[src/rtl/instr_sequencer_pkg.sv]
// Shared definitions for the l3 instruction sequencer:
// opcodes, instruction field layout, default timing and FSM states.
package instr_sequencer_pkg;

  localparam int IW          = 11;
  localparam int DEPTH_DEF   = 16;
  localparam int AW_DEF      = 4;
  localparam int HOLD_LD_DEF = 3;
  localparam int HOLD_OP_DEF = 5;
  localparam int GAP_DEF     = 1;

  localparam logic [2:0] OP_LOAD = 3'b000;
  localparam logic [2:0] OP_MOV  = 3'b001;
  localparam logic [2:0] OP_SUB  = 3'b010;
  localparam logic [2:0] OP_ADD  = 3'b011;
  localparam logic [2:0] OP_DISP = 3'b100;
  localparam logic [2:0] OP_SUBI = 3'b110;
  localparam logic [2:0] OP_ADDI = 3'b111;

  // Field positions within instr[0:10]; bit 0 is the opcode MSB
  localparam int F_OP_HI  = 0;
  localparam int F_OP_LO  = 2;
  localparam int F_RX_HI  = 3;
  localparam int F_RX_LO  = 4;
  localparam int F_RY_HI  = 5;
  localparam int F_RY_LO  = 6;
  localparam int F_IMM_HI = 7;
  localparam int F_IMM_LO = 10;

  typedef logic [0:IW-1] word_t;

  localparam logic [1:0] S_IDLE  = 2'd0;
  localparam logic [1:0] S_ISSUE = 2'd1;
  localparam logic [1:0] S_GAP   = 2'd2;
  localparam logic [1:0] S_DONE  = 2'd3;

  function automatic logic is_load(input word_t w);
    return w[F_OP_HI:F_OP_LO] == OP_LOAD;
  endfunction

endpackage

[src/rtl/instr_sequencer_prog_mem.sv]
// Program store: DEPTH x 11 words, synchronous write,
// asynchronous read. Not cleared by reset.
module prog_mem
  import instr_sequencer_pkg::*;
#(
  parameter int DEPTH = DEPTH_DEF,
  parameter int AW    = AW_DEF
) (
  input  logic          clk,
  input  logic          we,
  input  logic [AW-1:0] waddr,
  input  word_t         wdata,
  input  logic [AW-1:0] raddr,
  output word_t         rdata
);

  word_t mem [DEPTH];

  always_ff @(posedge clk) begin
    if (we) mem[waddr] <= wdata;
  end

  assign rdata = mem[raddr];

endmodule

[src/rtl/instr_sequencer.sv]
// Issues the stored program to l3_SM as instr/exec pulses
// with per-opcode hold windows and idle gaps.
module instr_sequencer
  import instr_sequencer_pkg::*;
#(
  parameter int DEPTH   = DEPTH_DEF,
  parameter int AW      = AW_DEF,
  parameter int HOLD_LD = HOLD_LD_DEF,
  parameter int HOLD_OP = HOLD_OP_DEF,
  parameter int GAP     = GAP_DEF
) (
  input  logic          clk,
  input  logic          rst,
  input  logic          prog_we,
  input  logic [AW-1:0] prog_addr,
  input  logic [0:10]   prog_data,
  input  logic [AW:0]   prog_len,
  input  logic          start,
  input  logic          abort,
  output logic [0:10]   instr,
  output logic          exec,
  output logic [AW-1:0] pc,
  output logic          busy,
  output logic          done
);

  localparam int HMAX = (HOLD_LD > HOLD_OP) ? HOLD_LD : HOLD_OP;
  localparam int CMAX = (HMAX > GAP) ? HMAX : GAP;
  localparam int CW   = $clog2(CMAX + 1);

  logic [1:0]    state;
  logic [CW-1:0] cnt;
  logic [AW:0]   len_q;
  logic [AW:0]   len_sat;
  logic [AW-1:0] rd_addr;
  logic          mem_we;
  logic          last;
  word_t         rd_word;
  word_t         next_word;

  function automatic logic [CW-1:0] hold_cnt(input word_t w);
    return is_load(w) ? CW'(HOLD_LD - 1) : CW'(HOLD_OP - 1);
  endfunction

  assign mem_we  = prog_we & ~busy;
  assign rd_addr = (state == S_GAP) ? pc + 1'b1 : '0;
  assign len_sat = (prog_len > (AW+1)'(DEPTH)) ?
                   (AW+1)'(DEPTH) : prog_len;
  assign last    = ({1'b0, pc} == len_q - 1'b1);

  // A write landing with start must be seen by the first issue
  assign next_word = (mem_we && prog_addr == rd_addr) ?
                     prog_data : rd_word;

  prog_mem #(
    .DEPTH (DEPTH),
    .AW    (AW)
  ) u_mem (
    .clk   (clk),
    .we    (mem_we),
    .waddr (prog_addr),
    .wdata (prog_data),
    .raddr (rd_addr),
    .rdata (rd_word)
  );

  always_ff @(posedge clk) begin
    if (rst) begin
      state <= S_IDLE;
      cnt   <= '0;
      len_q <= '0;
      instr <= '0;
      exec  <= 1'b0;
      pc    <= '0;
      busy  <= 1'b0;
      done  <= 1'b0;
    end else if (abort) begin
      state <= S_IDLE;
      exec  <= 1'b0;
      pc    <= '0;
      busy  <= 1'b0;
      done  <= 1'b0;
    end else begin
      unique case (state)
        S_IDLE, S_DONE: begin
          if (start) begin
            len_q <= len_sat;
            pc    <= '0;
            if (len_sat != '0) begin
              state <= S_ISSUE;
              instr <= next_word;
              exec  <= 1'b1;
              busy  <= 1'b1;
              done  <= 1'b0;
              cnt   <= hold_cnt(next_word);
            end else begin
              state <= S_DONE;
              done  <= 1'b1;
            end
          end
        end
        S_ISSUE: begin
          if (cnt == '0) begin
            state <= S_GAP;
            exec  <= 1'b0;
            cnt   <= CW'(GAP - 1);
          end else begin
            cnt <= cnt - 1'b1;
          end
        end
        S_GAP: begin
          if (cnt != '0) begin
            cnt <= cnt - 1'b1;
          end else if (last) begin
            state <= S_DONE;
            busy  <= 1'b0;
            done  <= 1'b1;
          end else begin
            state <= S_ISSUE;
            pc    <= pc + 1'b1;
            instr <= next_word;
            exec  <= 1'b1;
            cnt   <= hold_cnt(next_word);
          end
        end
        default: state <= S_IDLE;
      endcase
    end
  end

endmodule
[config.mk]
export PLATFORM = ihp-sg13g2
export DESIGN_NAME = instr_sequencer
export DESIGN_NICKNAME = d
export VERILOG_FILES = /design/src/rtl/instr_sequencer_pkg.sv /design/src/rtl/instr_sequencer_prog_mem.sv /design/src/rtl/instr_sequencer.sv
export SDC_FILE = /design/constraint.sdc
export NUM_CORES = 1
export LEC_CHECK = 0
export ABC_AREA = 0
export BUFFER_PORTS_ARGS = -buffer_cell sg13g2_buf_1
export CORE_ASPECT_RATIO = 0.5
export CORE_MARGIN = 24
export CORE_UTILIZATION = 50
export DETAILED_ROUTE_END_ITERATION = 10
export HOLD_SLACK_MARGIN = 0.15
export PLACE_DENSITY = 0.66
export RECOVER_POWER = 50
export SKIP_CTS_REPAIR_TIMING = 1
export SYNTH_ARGS = -nofsm -noshare
export SYNTH_HDL_FRONTEND = slang
export SYNTH_SLANG_ARGS = --single-unit
export TNS_END_PERCENT = 5
[constraint.sdc]
create_clock -name clk -period 4.3 [get_ports clk]
set_input_delay 0.645 -clock clk [delete_from_list [all_inputs] [get_ports clk]]
set_output_delay 0.645 -clock clk [all_outputs]
set_load 0.005 [all_outputs]
==> flow_summary.json, run 1 <==
{
  "post_synth_instance_area_sq_um": 19100,
  "finish.cell_count_without_fillers": 1246,
  "wl_per_cell_um": 29.1,
  "fanout_violations": 0,
  "antenna_found_initial": 0,
  "path_max_fanout": 8,
  "timing.hold.worst_endpoint": "instr[10]",
  "cts_sinks": 204,
  "timing.max_cap.violations": 0,
  "wire_length_of_the_first_global_routing_pass_um": 56400,
  "finish.instance_area_sq_um": 22100,
  "post-route-drc-count": 0,
  "top_cells_by_count_synth": "sg13g2_mux2_1 (214), sg13g2_dfrbpq_1 (204), sg13g2_o21ai_1 (91), sg13g2_buf_1 (65), sg13g2_a21oi_1 (62)",
  "placed_cells_incl_taps": 1212,
  "postSynth.topFlopCell": "sg13g2_dfrbpq_1",
  "core.rowCount": 35,
  "critical_path.endpoint_type": "flip-flop",
  "well_tap_count": 0,
  "hold_path_startpoint": "instr[10]",
  "max_clk_rate_mhz": 465,
  "hold_class": "flip-flop to flip-flop",
  "layout_worst_path_cycle_share_pct": 50.0,
  "fin_hold_ws_ns": 0.289,
  "leak_pwr_uw": 1.03,
  "startpoint_type": "flip-flop",
  "drive_gt1_share_pct": 3.13,
  "floorplan.core_area_sq_um": 36500,
  "synth_area_leader_cell": "sg13g2_dfrbpq_1",
  "worstPathArrival_ns": 2.33,
  "final-max-slew-violation-count": 0,
  "grt_start_max_net_pins": 9,
  "setup_total_negative_slack_ns": 0,
  "synth.ff_latch_count": 204,
  "yosys_warnings": 1,
  "grt_setup_unrepaired": "false",
  "cts_inserted_buffers": 31,
  "yosysSeqAreaShare_pct": 52.4,
  "timing.reg2reg.setup_slack_ns": 2.15,
  "status": "finished clean",
  "synth_cell_type_count": 34,
  "hold_violations": 0,
  "post-route-util_pct": 60.5,
  "postRouteWirelength_um": 36300,
  "port-buffer-count": 42,
  "dr_total_vias": 7651,
  "die_h_um": 186,
  "syn2layout_area_growth_pct": 15.9,
  "clockRootBuffer": "sg13g2_buf_8",
  "layout.nets": 1270,
  "die_x_um": 324,
  "timing.setup.critical_path_class": "flip-flop to flip-flop",
  "cp_data_required_time_ns": 4.48,
  "power_density_nw_per_um2": 245,
  "cts_buffer_depth": 3,
  "portion_of_synthesized_cell_area_occupied_by_the_leading_cell_type_pct": 52.4,
  "ir_drop_mv": 3.04,
  "slew-limit-headroom_pct": 66.5,
  "worst_slew_pin_slew_ns": 0.840,
  "synth.most_common_cell": "sg13g2_mux2_1",
  "netlist_instances": 963,
  "antenna_left": 0,
  "rr_endpoint": "instr[8]",
  "synthesis.area_per_instance_sq_um": 19.8,
  "drt_first_iter_violations": 271,
  "worstSkewPairLatency_ns": 0.31,
  "grtUsageTotal_pct": 7.82,
  "ys_top_cells_by_area": "sg13g2_dfrbpq_1 (52%), sg13g2_mux2_1 (20%), sg13g2_o21ai_1 (4.3%)",
  "routabilityCongestion": 0.496,
  "worst_r2r_startpoint": "pc[1]",
  "grt_pass1_vias": 8085,
  "finalClockSkew_ns": 0.0118,
  "min_path_cells": 2,
  "r2r.worst_path.cells": 12,
  "grt_overflow": 0,
  "effective_utilization_at_floorplan_pct": 52.2,
  "dp.final_hpwl_um": 28200,
  "cts_tree": "built",
  "antenna_cells": 0,
  "layout_min_cycle_time_ns": 2.15,
  "placement.cell_area_sq_um": 20700,
  "setup-violations-final": 0,
  "cts_max_level": 2,
  "route.detailed.vias_per_inst": 6.14,
  "drt-pass1-iter-count": 4,
  "clk_pin_slew_worst_paths_ns": 0.03,
  "floorplan.die_area_sq_um": 60300,
  "io-pin-count": 43
}
## cells in the final DEF, fill, tap and decap left out, drive strengths merged, types with 2 or more instances in the layout
cell type  count
xnor2          7
nand4          2
nor3          51
inv           15
tiehi        204
nor2b         11
buf          177
nor2          32
or4            2
nand3         17
dfrbpq       204
a22oi          5
or3           17
nand2         39
a21o           7
and3          10
a221oi        27
mux2         214
o21ai         91
nand3b         9
xor2           3
a21oi         62
and2          13
or2            3
nand2b        19
nor4           4
## final cells by class
| type | instances | area [sq um] |
|---|---|---|
| Sequential cell | 204 | 9990 |
| Inverter | 14 | 76.2 |
| Tie cell | 204 | 1480 |
| Clock inverter | 1 | 10.9 |
| Multi-Input combinational cell | 646 | 8100 |
| Fill cell | 1820 | 14400 |
| Clock buffer | 33 | 1390 |
| Timing Repair Buffer | 144 | 1050 |
## logic make-up after synthesis
| logic type | synth area share (%) |
|---|---|
| DFF | 52.4 |
| muxes | 20.4 |
| buffers and inverters | 4.97 |
| AOI/OAI and AO/OA | 10.1 |
| xor gates and xnor gates | 0.761 |
| other | 0.0381 |
| and+or+nand+nor | 11.4 |
## critical path, stage by stage, from the launching register on
cell and delay [ns]:
sg13g2_dfrbpq_1 0.23, sg13g2_buf_1 0.20, sg13g2_buf_1 0.17, sg13g2_nand2_2 0.13
sg13g2_xor2_1 0.18, sg13g2_buf_1 0.22, sg13g2_buf_1 0.22, sg13g2_buf_1 0.19
sg13g2_nor3_1 0.07, sg13g2_o21ai_1 0.11, sg13g2_and2_1 0.13, sg13g2_a221oi_1 0.08
sg13g2_o21ai_1 0.10
## flip-flops by register name, indices dropped and copies added (netlist names)
name / count
done: 1
instr: 11
state: 2
u_mem.mem: 176
cnt: 3
pc: 4
exec: 1
len_q: 5
busy: 1
## report_power, final
group	internal [uW]	switching (uW)
clock network	1030	559
logic	322	239
registers	3110	145
## stage by stage
stage               setup slack, ns  power, uW
CTS                            2.17       5430
global placement               2.03       3810
detailed placement             2.01       3830
finish                         2.15       5410
global route                   1.94       5580
floorplan                      2.59       3670
## routing by layer
metal	vias up	track usage, %	wire length (um)
Metal2	3543	17.8	17800
Metal1	3953	-	-
Metal5	-	0	0
Metal3	155	13.9	17700
Metal4	0	0.0576	773
## worst max path at each step
stage                     cells past startpoint    startpoint  slack (ns)              end
after floorplan                               8  prog_addr[1]        2.59           cnt[2]
after global placement                        7       prog_we        2.03  u_mem.mem[3][2]
after detailed placement                      7       prog_we        2.01  u_mem.mem[3][2]
after CTS                                    12         pc[1]        2.17         instr[8]
after global routing                          9         pc[2]        1.94         instr[7]
final                                        12         pc[1]        2.15         instr[8]
(Power assumes the default switching activity.)
==> run 2, diff against run 1 <==
- clock period: 4.3 -> 2.2 ns (I/O delays scaled with it)
==> run 2 against run 1 <==
Net effect:
- clock power increased by 96%
- final cell count increased by 1.9%
- setup slack got worse by 1.9 ns
- critical path depth decreased by 3
- die area unchanged
- sequential power increased by 95%
- utilization increased by 0.63 points
- largest power group unchanged
- worst hold slack got worse by 0.061 ns
- routed wire length increased by 1.9%
==> flow_summary.json, run 2 (same netlist as run 1, synthesis figures left out) <==
{
  "post-route-drc-count": 0,
  "drive_gt1_share_pct": 3.70,
  "effective_utilization_at_floorplan_pct": 52.2,
  "power_density_nw_per_um2": 474,
  "die_x_um": 324,
  "grt_start_max_net_pins": 9,
  "wire_length_of_the_first_global_routing_pass_um": 57800,
  "ir_drop_mv": 10.8,
  "cts_buffer_depth": 3,
  "drt_first_iter_violations": 375,
  "io-pin-count": 43,
  "antenna_found_initial": 0,
  "cts_inserted_buffers": 31,
  "worst_r2r_startpoint": "pc[1]",
  "syn2layout_area_growth_pct": 17.1,
  "routabilityCongestion": 0.494,
  "timing.max_cap.violations": 0,
  "critPathMaxStageDelay_ns": 0.27,
  "power_switching_uw": 1850,
  "floorplan.core_area_sq_um": 36500,
  "setup_total_negative_slack_ns": 0,
  "fill_cells": 1803,
  "fin_hold_ws_ns": 0.228,
  "timing.setup.critical_path_class": "flip-flop to flip-flop",
  "final-max-slew-violation-count": 0,
  "startpoint_type": "flip-flop",
  "grtUsageTotal_pct": 7.97,
  "metal4_wirelength_um": 756,
  "worstPathArrival_ns": 2.16,
  "comb_power_share_pct": 10.4,
  "layout_worst_path_cycle_share_pct": 90.2,
  "max_clk_rate_mhz": 504,
  "netSwitchingFraction_pct": 17.5,
  "cts_sinks": 204,
  "dp.final_hpwl_um": 28700,
  "timing.hold.worst_endpoint": "len_q[0]",
  "rr_endpoint": "instr[5]",
  "cp_data_required_time_ns": 2.37,
  "routedLengthmetal2_um": 18300,
  "layout_min_cycle_time_ns": 1.98,
  "cts_max_level": 2,
  "r2r.worst_path.cells": 9,
  "well_tap_count": 0,
  "highest_delay_cell_along_the_critical_path": "sg13g2_dfrbpq_1",
  "worstSkewPairLatency_ns": 0.30,
  "largest_register": "u_mem.mem",
  "power_report.internal_total_uw": 8730,
  "leak_pwr_uw": 1.03,
  "clockRootBuffer": "sg13g2_buf_8",
  "floorplan.die_area_sq_um": 60300,
  "antenna_left": 0,
  "critical_path.endpoint_type": "flip-flop",
  "antenna_cells": 0,
  "biggestRegsByFlops": "u_mem.mem (176), instr (11), len_q (5)",
  "core.rowCount": 35,
  "hold_violations": 0,
  "die_h_um": 186,
  "largest_register_ff_count": 176,
  "hold_class": "input pin to flip-flop",
  "wl_per_cell_um": 29.1,
  "layout.cells.most_common": "sg13g2_mux2_1",
  "min_path_cells": 3,
  "p_total_uw": 10600,
  "grt_pass1_vias": 8247,
  "commonest_non_fill_non_tap_cells_in_the_layout": "sg13g2_mux2_1 (214), sg13g2_dfrbpq_1 (204), sg13g2_tiehi (204), sg13g2_buf_1 (160), sg13g2_o21ai_1 (91)",
  "worst_slew_pin_slew_ns": 0.817,
  "power.share.clock_pct": 29.3,
  "path_max_fanout": 8,
  "route.detailed.vias_per_inst": 6.08,
  "setup-violations-final": 0,
  "status": "finished clean",
  "clk_pin_slew_worst_paths_ns": 0.03,
  "layout.nets": 1294,
  "postRouteWirelength_um": 37000,
  "dr_total_vias": 7718,
  "sequential_share_of_power_pct": 60.2,
  "fanout_violations": 0,
  "wire_length_on_metal3_um": 17800,
  "grt_setup_unrepaired": "false",
  "timing.reg2reg.setup_slack_ns": 0.22,
  "drt-pass1-iter-count": 5,
  "port-buffer-count": 42,
  "slew-limit-headroom_pct": 67.4,
  "finalClockSkew_ns": 0.0152,
  "critical_path.cell_chain": "buf_1 -> xor2_1 -> nand3_1 -> a221oi_1 -> nand3_1 -> buf_1 -> nor3_1 -> or3_1 -> o21ai_1",
  "hold_path_startpoint": "prog_len[0]",
  "cts_tree": "built",
  "grt_overflow": 0
}
[run 2: changes by cell type in the layout (fill, tap and decap cells not counted)]
cell | before | now
sg13g2_buf_4 | 0 | 2
sg13g2_buf_2 | 0 | 4
sg13g2_buf_8 | 5 | 7
sg13g2_buf_1 | 144 | 160
[run 2: critical path, delay by kind of cell, from the launching register on]
kind,cells,cell delay (ns)
AOI/OAI and AO/OA,2,0.27
xor gates and xnor gates,1,0.25
buffers and inverters,2,0.43
DFF,1,0.27
and+or+nand+nor,4,0.63
[run 2: layout make-up]
class	instances	area, sq um	share of cell area, %
Sequential cell	204	9990	44.8
Multi-Input combinational cell	646	8100	36.3
Tie cell	204	1480	6.63
Clock buffer	33	1390	6.22
Timing Repair Buffer	168	1270	5.71
Inverter	14	76.2	0.341
Clock inverter	1	10.9	0.0488
[run 2: metrics by stage]
step | std cells | util, % | setup WS [ns] | cell area (sq um)
final | 1270 | 61.1 | 0.217 | 22300
after global routing | 1270 | 61.1 | 0.0435 | 22300
after global placement | 1236 | 57.4 | 0.313 | 20900
after floorplan | 1166 | - | 0.722 | 20500
after detailed placement | 1236 | 57.4 | 0.263 | 20900
after CTS | 1270 | 61.2 | 0.258 | 22300
[run 2: worst max-delay path by stage]
stage | slack (ns) | to | from
2_1_floorplan | 0.72 | cnt[2] | pc[1]
3_3_place_gp | 0.31 | instr[6] | pc[1]
3_5_place_dp | 0.26 | instr[6] | pc[1]
4_1_cts | 0.26 | instr[6] | pc[1]
5_1_grt | 0.04 | instr[5] | pc[1]
6_report | 0.22 | instr[5] | pc[1]
[run 2: layer usage]
| layer | share of wire [%] | GRT usage, % | vias to the layer above |
|---|---|---|---|
| Metal5 | 0.087 | 0 | - |
| Metal4 | 2.0 | 0 | 5 |
| Metal3 | 48 | 14.0 | 176 |
| Metal2 | 50 | 18.4 | 3539 |
| Metal1 | - | - | 3998 |
[run 2: power groups by stage]
stage / Sequential (uW) / Clock, uW / Combinational [uW]
2_1_floorplan: 6300 / 0 / 878
3_3_place_gp: 6400 / 0 / 1070
3_5_place_dp: 6410 / 0 / 1090
4_1_cts: 6370 / 3120 / 1100
5_1_grt: 6440 / 3260 / 1220
6_report: 6370 / 3110 / 1100
==> run 3, diff against run 2 <==
- PLACE_DENSITY: 0.66 -> 0.69
- clock period: 2.2 -> 1.8 ns (I/O delays scaled with it)
==> run 3 against run 2 <==
Net effect:
- worst hold slack got worse by 0.050 ns
- clock-buffer cell count unchanged
- cell area increased by 1.4%
- global-route usage about the same
- sequential share of layout area decreased by 0.62 points
- largest power group unchanged
==> flow_summary.json, run 3 (same netlist as run 1, synthesis figures left out) <==
{
  "status": "finished clean",
  "fill_cells": 1803,
  "port-buffer-count": 42,
  "well_tap_count": 0,
  "cp_data_required_time_ns": 1.99,
  "routabilityCongestion": 0.496,
  "core.rowCount": 35,
  "path_max_fanout": 7,
  "finish.instance_area_sq_um": 22600,
  "antenna_cells": 0,
  "slew-limit-headroom_pct": 85.5,
  "drt_first_iter_violations": 324,
  "route.detailed.vias_per_inst": 6.06,
  "largest_register_ff_count": 176,
  "hold_violations": 0,
  "grtUsageTotal_pct": 8.00,
  "power_switching_uw": 2270,
  "min_path_cells": 3,
  "grt_pass1_vias": 8312,
  "worstPathArrival_ns": 1.89,
  "die_h_um": 186,
  "floorplan.die_area_sq_um": 60300,
  "effective_utilization_at_floorplan_pct": 52.2,
  "antenna_found_initial": 0,
  "wl_per_cell_um": 28.9,
  "grt_setup_unrepaired": "true",
  "dr_total_vias": 7859,
  "grt_start_max_net_pins": 9,
  "startpoint_type": "flip-flop",
  "wire_length_of_the_first_global_routing_pass_um": 57800,
  "cts_buffer_depth": 3,
  "worstSkewPairLatency_ns": 0.30,
  "largest_register": "u_mem.mem",
  "finalClockSkew_ns": 0.00910,
  "floorplan.core_area_sq_um": 36500,
  "critical_path.endpoint_type": "flip-flop",
  "postRouteWirelength_um": 37500,
  "cts_sinks": 204,
  "biggestRegsByFlops": "u_mem.mem (176), instr (11), len_q (5)",
  "timing.max_cap.violations": 0,
  "grt_overflow": 0,
  "drive_gt1_share_pct": 6.02,
  "io-pin-count": 43,
  "final-max-slew-violation-count": 0,
  "power_density_nw_per_um2": 572,
  "layout.cells.most_common": "sg13g2_mux2_1",
  "clk_pin_slew_worst_paths_ns": 0.03,
  "cts_max_level": 2,
  "layout_min_cycle_time_ns": 1.71,
  "comb_power_share_pct": 10.5,
  "timing.setup.critical_path_class": "flip-flop to flip-flop",
  "power.share.clock_pct": 29.2,
  "drt-pass1-iter-count": 5,
  "hold_class": "input pin to flip-flop",
  "dp.final_hpwl_um": 29100,
  "layout.nets": 1320,
  "die_x_um": 324,
  "post-route-drc-count": 0,
  "power_report.internal_total_uw": 10700,
  "setup-violations-final": 0,
  "netSwitchingFraction_pct": 17.5,
  "r2r.worst_path.cells": 8,
  "sequential_share_of_power_pct": 60.3,
  "layout_worst_path_cycle_share_pct": 94.9,
  "setup_total_negative_slack_ns": 0,
  "placement.cell_area_sq_um": 21100,
  "commonest_non_fill_non_tap_cells_in_the_layout": "sg13g2_mux2_1 (214), sg13g2_dfrbpq_1 (204), sg13g2_tiehi (204), sg13g2_buf_1 (158), sg13g2_o21ai_1 (91)",
  "ir_drop_mv": 10.8,
  "dp_worst_setup_slack_ns": -0.00912,
  "syn2layout_area_growth_pct": 18.7,
  "antenna_left": 0,
  "cts_inserted_buffers": 31,
  "final.setup.worst_slack_ns": 0.0923,
  "fanout_violations": 0,
  "worst_slew_pin_slew_ns": 0.363,
  "leak_pwr_uw": 1.01,
  "max_clk_rate_mhz": 586,
  "clockRootBuffer": "sg13g2_buf_8",
  "cts_tree": "built"
}
==> run 3: path summary, 6_finish.rpt <==
| kind | start | to | slack, ns |
|---|---|---|---|
| worst max-delay path | pc[1] | cnt[2] | 0.09 |
| worst min-delay path | prog_len[0] | len_q[0] | 0.18 |
| worst max register to register | pc[1] | cnt[2] | 0.09 |
| worst min register to register | exec | exec | 0.29 |
==> run 3: cell type report <==
cell class | count | area, sq um | area share, %
clock buffer | 33 | 1390 | 6.13
clock inverter | 1 | 10.9 | 0.0481
inverter | 14 | 78.0 | 0.345
multi-input combinational | 646 | 8110 | 35.8
sequential | 204 | 9990 | 44.2
tie | 204 | 1480 | 6.54
timing repair buffer | 194 | 1570 | 6.94
==> run 3: critical path, stage by stage (launching register included) <==
cell and delay [ns]:
sg13g2_dfrbpq_1 0.27, sg13g2_nand3_1 0.16, sg13g2_xnor2_1 0.24, sg13g2_nand2_1 0.14
sg13g2_buf_1 0.16, sg13g2_a221oi_1 0.17, sg13g2_a221oi_1 0.18, sg13g2_a221oi_1 0.17
sg13g2_or3_1 0.11
==> run 3: metrics by stage <==
stage | total power [uW] | utilization [%] | hold slack (ns) | instances
3_3_place_gp | 9130 | 57.9 | 0.281 | 1252
4_1_cts | 13000 | 61.7 | 0.155 | 1286
2_1_floorplan | 8770 | - | 0.274 | 1166
3_5_place_dp | 9180 | 57.9 | 0.285 | 1252
6_report | 12900 | 62.0 | 0.178 | 1296
5_1_grt | 13300 | 62.0 | 0.159 | 1296
==> run 3: power by group through the flow <==
| stage | sequential [uW] | clock (uW) | combinational (uW) |
|---|---|---|---|
| CTS | 7810 | 3810 | 1340 |
| finish | 7810 | 3790 | 1350 |
| global placement | 7840 | 0 | 1300 |
| floorplan | 7700 | 0 | 1070 |
| detailed placement | 7850 | 0 | 1330 |
| global route | 7880 | 3970 | 1500 |
==> run 3: metal layers <==
metal / track usage [%] / vias up / wire, um
Metal1: - / 4066 / -
Metal2: 18.5 / 3612 / 18900
Metal3: 13.8 / 176 / 17600
Metal4: 0.223 / 5 / 897
Metal5: 0 / - / 28
